==> src/rtl/lane_paint_pkg.sv <==
// Shared types and helpers for the drum-lane painter.
//
// Contents:
//   state_e        : painter FSM state encoding (IDLE, ARMED, STATIC, LANE, HOLD)
//   MAX_LANES      : widest lane vector the helper function accepts
//   LSB_W          : width of the index returned by lowest_set_bit()
//   lowest_set_bit : index of the lowest set bit of a vector (0 when none set)
package lane_paint_pkg;

    typedef enum logic [2:0] {
        ST_IDLE   = 3'd0,
        ST_ARMED  = 3'd1,
        ST_STATIC = 3'd2,
        ST_LANE   = 3'd3,
        ST_HOLD   = 3'd4
    } state_e;

    localparam int unsigned MAX_LANES = 32;
    localparam int unsigned LSB_W     = 5;

    // Scan from the top down so the last match written is the lowest index.
    function automatic logic [LSB_W-1:0] lowest_set_bit(input logic [MAX_LANES-1:0] vec);
        lowest_set_bit = '0;
        for (int i = MAX_LANES - 1; i >= 0; i--) begin
            if (vec[i]) lowest_set_bit = LSB_W'(i);
        end
    endfunction

endpackage

==> src/rtl/lane_prio_enc.sv <==
// Lowest-index priority encoder for the drum hit vector.
//
// Ports:
//   req_i   [LANES]          : request vector, bit i = lane i
//   idx_o   [$clog2(LANES)]  : index of the lowest set request (0 when none)
//   valid_o                  : at least one request is set
//
// LANES must not exceed lane_paint_pkg::MAX_LANES.
module lane_prio_enc
    import lane_paint_pkg::*;
#(
    parameter int unsigned LANES = 4
) (
    input  logic [LANES-1:0]         req_i,
    output logic [$clog2(LANES)-1:0] idx_o,
    output logic                     valid_o
);

    logic [MAX_LANES-1:0] req_wide;

    assign req_wide = MAX_LANES'(req_i);
    assign idx_o    = $clog2(LANES)'(lowest_set_bit(req_wide));
    assign valid_o  = |req_i;

endmodule

==> src/rtl/lane_paint_fsm.sv <==
// Drum-lane painter: paints the lane of the most recent drum hit, keeps it
// painted for HOLD_CYCLES after release, or paints a static band on request.
//
// Ports:
//   clk        : clock, rising edge
//   reset      : synchronous active-high reset
//   start      : arm painting from IDLE (clears hit_count)
//   stop       : return to IDLE from any state, highest priority
//   static_req : request the static band
//   hit        : per-lane drum hit levels, bit i = lane i
//   lane_on    : one-hot painted lane, 0 when none
//   static_on  : static band painted
//   active     : high in every state except IDLE
//   hit_count  : LANE entries since last start, saturating
//
// All outputs are decoded from registers only.
module lane_paint_fsm
    import lane_paint_pkg::*;
#(
    parameter int unsigned LANES       = 4,
    parameter int unsigned HOLD_CYCLES = 3,
    parameter int unsigned COUNT_W     = 16
) (
    input  logic               clk,
    input  logic               reset,
    input  logic               start,
    input  logic               stop,
    input  logic               static_req,
    input  logic [LANES-1:0]   hit,
    output logic [LANES-1:0]   lane_on,
    output logic               static_on,
    output logic               active,
    output logic [COUNT_W-1:0] hit_count
);

    localparam int unsigned IDX_W  = $clog2(LANES);
    localparam int unsigned HOLD_W = (HOLD_CYCLES > 1) ? $clog2(HOLD_CYCLES) : 1;
    // Counter runs HOLD_CYCLES-1 .. 0, giving exactly HOLD_CYCLES painted cycles.
    localparam logic [HOLD_W-1:0] HOLD_LOAD =
        (HOLD_CYCLES > 0) ? HOLD_W'(HOLD_CYCLES - 1) : '0;

    state_e             state_q, state_d;
    logic [IDX_W-1:0]   sel_q, sel_d;
    logic [HOLD_W-1:0]  hold_q, hold_d;
    logic [COUNT_W-1:0] cnt_q, cnt_d;

    logic [IDX_W-1:0]   hit_idx;
    logic               hit_valid;
    logic               enter_lane;

    lane_prio_enc #(.LANES(LANES)) u_prio_enc (
        .req_i   (hit),
        .idx_o   (hit_idx),
        .valid_o (hit_valid)
    );

    // NOTE: every always_comb output gets a default first, so no path can infer a latch.
    always_comb begin
        state_d    = state_q;
        sel_d      = sel_q;
        hold_d     = hold_q;
        cnt_d      = cnt_q;
        enter_lane = 1'b0;

        if (stop) begin
            state_d = ST_IDLE;
        end else begin
            case (state_q)
                ST_IDLE: begin
                    if (start) begin
                        state_d = ST_ARMED;
                        cnt_d   = '0;
                    end
                end
                ST_ARMED: begin
                    if (hit_valid)       enter_lane = 1'b1;
                    else if (static_req) state_d    = ST_STATIC;
                end
                ST_STATIC: begin
                    if (hit_valid)        enter_lane = 1'b1;
                    else if (!static_req) state_d    = ST_ARMED;
                end
                ST_LANE: begin
                    // Only the latched lane matters here; other lanes are ignored.
                    if (!hit[sel_q]) begin
                        if (HOLD_CYCLES == 0) begin
                            state_d = ST_ARMED;
                        end else begin
                            state_d = ST_HOLD;
                            hold_d  = HOLD_LOAD;
                        end
                    end
                end
                ST_HOLD: begin
                    if (hit_valid)          enter_lane = 1'b1;
                    else if (hold_q == '0)  state_d    = ST_ARMED;
                    else                    hold_d     = hold_q - HOLD_W'(1);
                end
                default: state_d = ST_IDLE;
            endcase
        end

        // Shared LANE entry path: latch the lowest hit lane and count the entry.
        if (enter_lane) begin
            state_d = ST_LANE;
            sel_d   = hit_idx;
            if (cnt_q != '1) cnt_d = cnt_q + COUNT_W'(1);
        end
    end

    // NOTE: sequential state uses non-blocking assignments so all registers update together.
    always_ff @(posedge clk) begin
        if (reset) begin
            state_q <= ST_IDLE;
            sel_q   <= '0;
            hold_q  <= '0;
            cnt_q   <= '0;
        end else begin
            state_q <= state_d;
            sel_q   <= sel_d;
            hold_q  <= hold_d;
            cnt_q   <= cnt_d;
        end
    end

    assign lane_on   = (state_q == ST_LANE || state_q == ST_HOLD)
                       ? (LANES'(1) << sel_q) : '0;
    assign static_on = (state_q == ST_STATIC);
    assign active    = (state_q != ST_IDLE);
    assign hit_count = cnt_q;

endmodule

==> config.mk <==
export PLATFORM = asap7
export DESIGN_NAME = lane_paint_fsm
export DESIGN_NICKNAME = d
export VERILOG_FILES = /design/src/rtl/lane_paint_pkg.sv /design/src/rtl/lane_prio_enc.sv /design/src/rtl/lane_paint_fsm.sv
export SDC_FILE = /design/constraint.sdc
export NUM_CORES = 1
export LEC_CHECK = 0
export BUFFER_PORTS_ARGS = -buffer_cell BUFx2_ASAP7_75t_R
export CAP_MARGIN = 0
export CORE_ASPECT_RATIO = 0.5
export CORE_UTILIZATION = 60
export CORNER = BC
export DETAILED_ROUTE_END_ITERATION = 12
export PLACE_DENSITY = 0.86
export SYNTH_ARGS = -nofsm -noshare
export SYNTH_HDL_FRONTEND = slang
export SYNTH_SLANG_ARGS = --single-unit
==> constraint.sdc <==
# times in ps, capacitances in fF
create_clock -name clk -period 550 [get_ports clk]
set_input_delay 27.5 -clock clk [delete_from_list [all_inputs] [get_ports clk]]
set_output_delay 27.5 -clock clk [all_outputs]
set_load 2 [all_outputs]
==> Yosys cells after proc, flatten, opt, wreduce, memory -nomap -nowiden <==
Index checks and enable logic that the tools add are counted.
Widths: inputs -> output; s select.
{ "word_totals": {"ff_bits": 23, "inputBits": 9, "out_inout_bits": 22} }
{ "classes": {"n_eq_ne": 22, "shift": 1, "addsub": 2, "bitwise": 1, "mux": 30, "n_reduce_logical": 11, "magnitude_cmp": 1} }
{ "op_table": {"columns": ["operator", "count"], "rows": [
  ["$mux 16", 5],
  ["$mux 3", 8],
  ["$ne 4x4->1 const B", 6],
  ["$mux 2", 9],
  ["$ne 2x2->1 const B", 9],
  ["$add 16x1->16 const B", 1],
  ["$ne 16x16->1 const B", 1],
  ["$reduce_and 8->1", 2],
  ["$pmux 3 s5", 1],
  ["$ne 4x3->1 const B", 2],
  ["$eq 3x2->1 const B", 2],
  ["$reduce_or 3->1", 2],
  ["$reduce_and 5->1", 1],
  ["$mux 1", 4],
  ["$mux 4", 1],
  ["$pmux 2 s2", 1],
  ["$reduce_or 4->1", 1],
  ["$shl 1x2->4 const A", 1],
  ["$eq 3x1->1 const B", 1],
  ["$eq 3x3->1 const B", 1],
  ["$logic_not 3->1", 1],
  ["$lt 2x3->1 const B", 1],
  ["$reduce_bool 3->1", 1],
  ["$bmux 1 s2", 1],
  ["other kinds (5)", 5]
]} }

==> Logic depth before layout (Yosys ltp) <==
{ "depth": {"word_depth": 6, "ltp_mapped": 6, "depth_no_buf": 5} }

==> Hierarchy <==
A second synthesis with hierarchy kept.
{ "hier_totals": {"cells_unflattened": 211, "hier_area_um2": 23.970} }
{ "modules_own_cells": {"columns": ["module", "seq_area_each_um2", "cells_each", "instances", "area_each_um2"], "rows": [
  ["lane_paint_fsm", 6.707, 205, 1, 23.415],
  ["lane_prio_enc", 0.000, 6, 1, 0.554]
]} }

==> Least setup slack after synthesis <==
OpenSTA, ideal clock, no wires.
{ "synth_timing": {"kind": "register -> register", "start": "register cnt_q[0], in the netlist hit_count[0]", "end": "register cnt_q[0], in the netlist hit_count[0]", "arrival_ps": 200.6, "setup_time_ps": 15.3, "path_buffers": 1, "setup_slack_ps": 334.1, "stages_incl_launch_ff": 7, "path_cell_list": "DFFHQNx1 > OR4x2 > OR3x2 > OR4x1 > BUFx6f > NAND2x1 > AO32x2"} }
{ "synth_via": {"elab_chain_len": 5, "elab_cells_between_ends": 7, "cone_classes": "1 x add/sub; 1 x eq/ne; 5 x mux"} }
{ "synth_lines": {"columns": ["item", "line", "source"], "rows": [
  ["start: declaration", "lane_paint_fsm.sv:45", "logic [COUNT_W-1:0] cnt_q, cnt_d;"],
  ["start signal: assignment", "lane_paint_fsm.sv:122", "cnt_q <= cnt_d;"],
  ["branches (longest 4 deep; another with $add 16x1->16)", null, null],
  ["$mux 16 (*)", "lane_paint_fsm.sv:104", "if (enter_lane) begin"]
]} }
Mark *: on every way between the ends.
A chain may end at the register's enable or synchronous reset.

==> Final worst setup path <==
{ "layout_timing": {"start": "register cnt_q[0], in the netlist hit_count[0]", "end": "register cnt_q[7], in the netlist hit_count[7]"} }
{ "layout_via": {"elab_chain_len": 3, "elab_cells_between_ends": 4, "cone_classes": "1 x add/sub; 1 x eq/ne; 2 x mux"} }
{ "layout_lines": {"columns": ["item", "line", "source"], "rows": [
  ["$add 16x1->16 or $ne 16x16->1 (tied branches)", "lane_paint_fsm.sv:107", "if (cnt_q != '1) cnt_d = cnt_q + COUNT_W'(1);"],
  ["$mux 16 (*)", "lane_paint_fsm.sv:107", null],
  ["$mux 16 (*)", "lane_paint_fsm.sv:104", null]
]} }
Mark *: on every way between the ends. The rest lies on a longest branch, timed or not.

==> flow_metrics.env <==
export IMPL_finalWorstPathRequiredPeriod_ps=258
export IMPL_report_final_hold_viol_count=0
export IMPL_grt_overflow=0
export IMPL_cts_buffer_count=3
export IMPL_max_clock_path_buffers=2
export IMPL_final_cell_mix="BUFx2_ASAP7_75t_R (34), INVx1_ASAP7_75t_R (33), DFFHQNx1_ASAP7_75t_R (23)"
export IMPL_cts_num_sinks=23
export IMPL_syn_avg_cell_area_um2=0.117
export IMPL_synth_simple_gate_area_share=0.273
export IMPL_htree_num_levels=1
export IMPL_max_slew_worst_pin_slew_ps=80.5
export IMPL_post_cts_setup_buffer_count=0
export IMPL_drc=0
export IMPL_maxSlewHeadroom=0.748
export IMPL_dieHeight_um=6.35
export IMPL_via_count_of_the_first_global_routing_pass=1704
export IMPL_crit_start="hit_count[0]"
export IMPL_total_power_density_per_cell_area_nw_per_um2=4910
export IMPL_synthesis_area_um2=22.7
export IMPL_leakage_nw=16.0
export IMPL_maxClockFrequency_mhz=3870
export IMPL_n_antenna_cell=0
export IMPL_drt_pass1_iterations=3
export IMPL_outcome="complete, no violations"
export IMPL_worst_r2r_startpoint="hit_count[0]"
export IMPL_worst_path_clk_slew_ps=29
export IMPL_end_kind="flip-flop"
export IMPL_finalWeightedCongestion=0.542
export IMPL_total_of_warnings_raised_by_yosys=1
export IMPL_routed_wire_length_per_instance_um=1.70
export IMPL_rows=15
export IMPL_grt_setup_unrepaired="false"
export IMPL_detailroute_via_count=1831
export IMPL_core_area_um2=35.0
export IMPL_worst_ep_required_time_ps=578
export IMPL_layout_commonest_cell="BUFx2_ASAP7_75t_R"
export IMPL_type_of_the_worst_setup_path="reg2reg"
export IMPL_synth_compound_area_share=0.306
export IMPL_ctsResizeCount=0
export IMPL_areaGrowthSynthToFinish_pct=11.9
export IMPL_dieArea_um2=68.0
export IMPL_synthDistinctLibCells=30
export IMPL_critical_path_peak_fanout=12
export IMPL_hold_buffers=0
export IMPL_synthAdderAreaFrac=0.00578
export IMPL_synthesis_nets=203
export IMPL_min_from="reset"
export IMPL_cap_viol_max_count=0
export IMPL_fin_util=0.726
export IMPL_tritoncts="built"
export IMPL_chipWidth_um=10.7
export IMPL_fin_crit_sh=0.469
export IMPL_critical_path_source_type="flip-flop"
export IMPL_post_synth_xor_area_fraction=0.0282
export IMPL_io_buffer_count=30
export IMPL_finalNetCount=230
export IMPL_avgViaCountPerCell=7.32
export IMPL_ys_seq_area_frac=0.295
export IMPL_cp_arrival_ps=286
export IMPL_min_delay_path_class="in2reg"
export IMPL_hpwlAfterDp_um=326
export IMPL_syn_inst_count=194
export IMPL_clock_latency_ps=37
export IMPL_skew_final_ps=3.21
export IMPL_synth_seq_cells=23
export IMPL_final_setup_tns_ps=0
export IMPL_num_io_pins=31
export IMPL_detail_route_wirelength_um=426
export IMPL_synth_comb_area_leader="compound AO/OA/AOI/OAI gates"
export IMPL_setup_viol_count_final=0
export IMPL_antenna_left=0
export IMPL_final_layout_size_suffix_gt1_frac=0.368
export IMPL_maximum_resistive_drop_on_vdd_uv=1300
export IMPL_grt_pass1_wl_um=713
export IMPL_grt_start_max_net_pins=15
export IMPL_initialDrtViolationCount=51
export IMPL_floorplan_initialDensity=0.649
export IMPL_timing_max_transition_violations_final=0
export IMPL_grt_usage=0.0787
export IMPL_root_buffer="BUFx2_ASAP7_75t_R"
==> report_power, final <==
group / internal [mW] / switching [mW]
clock network: 0.00978 / 0.0195
logic: 0.0135 / 0.0133
registers: 0.0653 / 0.00324
total: 0.0885 / 0.0361
==> final cells by class <==
| type | count | area (um2) |
|---|---|---|
| inverter | 33 | 1.44 |
| fill | 191 | 9.58 |
| sequential | 23 | 6.71 |
| multi-input combinational | 130 | 13.9 |
| tap | 30 | 0.875 |
| timing repair buffer | 30 | 2.19 |
| clock buffer | 4 | 0.292 |
==> path summary, 6_finish.rpt <==
check	end	depth (start not counted)	slack, ps
worst min-delay path	hit_count[10]	2	9
worst max-delay path	hit_count[7]	5	292
worst max register to register	hit_count[7]	5	292
worst min register to register	hit_count[3]	1	39
==> cell families after synthesis <==
logic type / count (synthesis)
fa+ha+maj: 1
buf+inv: 41
compound gates: 60
simple gates: 65
flops: 23
xor+xnor: 4
==> per-layer routing <==
layer / wire length (um) / track usage / vias to the layer above
M1: - / - / 739
M2: 164 / 0.182 / 956
M3: 207 / 0.155 / 116
M4: 41 / 0.0274 / 20
M5: 12 / 0.0183 / 0
M6: 0 / 0 / 0
M7: 0 / 0 / -
==> through the flow <==
step                area, um2  setup WS (ps)  hold slack (ps)  cells  total power [mW]
detailed placement       25.1            296             38.3    246            0.0977
finish                   25.4            292             8.61    250             0.125
global placement         25.1            301             38.1    246            0.0973
CTS                      25.4            293             8.60    250             0.125
global route             25.4            286             8.40    250             0.128
floorplan                22.7            334             36.6    194            0.0926
==> synthesized netlist by cell type <==
cell	count	area [um2]
INVx1_ASAP7_75t_R	33	1.44
DFFHQNx1_ASAP7_75t_R	23	6.71
OA21x2_ASAP7_75t_R	15	1.53
OR3x1_ASAP7_75t_R	13	1.14
AO21x1_ASAP7_75t_R	11	0.962
OA211x2_ASAP7_75t_R	10	1.17
OR2x2_ASAP7_75t_R	10	0.875
NAND2x1_ASAP7_75t_R	8	0.700
AND3x1_ASAP7_75t_R	7	0.612
BUFx2_ASAP7_75t_R	7	0.510
OAI21x1_ASAP7_75t_R	7	0.816
OR4x1_ASAP7_75t_R	7	0.714
AOI211x1_ASAP7_75t_R	6	1.05
NOR2x1_ASAP7_75t_R	5	0.437
AND2x2_ASAP7_75t_R	4	0.350
AO32x1_ASAP7_75t_R	4	0.467
OAI22x1_ASAP7_75t_R	4	0.583
AND5x1_ASAP7_75t_R	3	0.350
XNOR2x2_ASAP7_75t_R	3	0.481
AND4x1_ASAP7_75t_R	2	0.204
AOI21x1_ASAP7_75t_R	2	0.233
NOR3x1_ASAP7_75t_R	2	0.321
AO32x2_ASAP7_75t_R	1	0.131
BUFx6f_ASAP7_75t_R	1	0.146
MAJx2_ASAP7_75t_R	1	0.131
NAND3x1_ASAP7_75t_R	1	0.160
OR3x2_ASAP7_75t_R	1	0.102
OR4x2_ASAP7_75t_R	1	0.117
OR5x1_ASAP7_75t_R	1	0.117
XOR2x2_ASAP7_75t_R	1	0.160
==> worst max-delay path: stages, from the launching register on <==
cell	delay, ps
DFFHQNx1_ASAP7_75t_R	53
OR4x2_ASAP7_75t_R	45
OR3x2_ASAP7_75t_R	34
OR4x1_ASAP7_75t_R	58
OA211x2_ASAP7_75t_R	47
NOR3x1_ASAP7_75t_R	10
==> sequential cells by signal, summed over array words and instances (netlist names) <==
signal,cells
hit_count,16
hold_q,2
sel_q,2
state_q,3
Note: power is estimated with default switching activity, not from simulation.
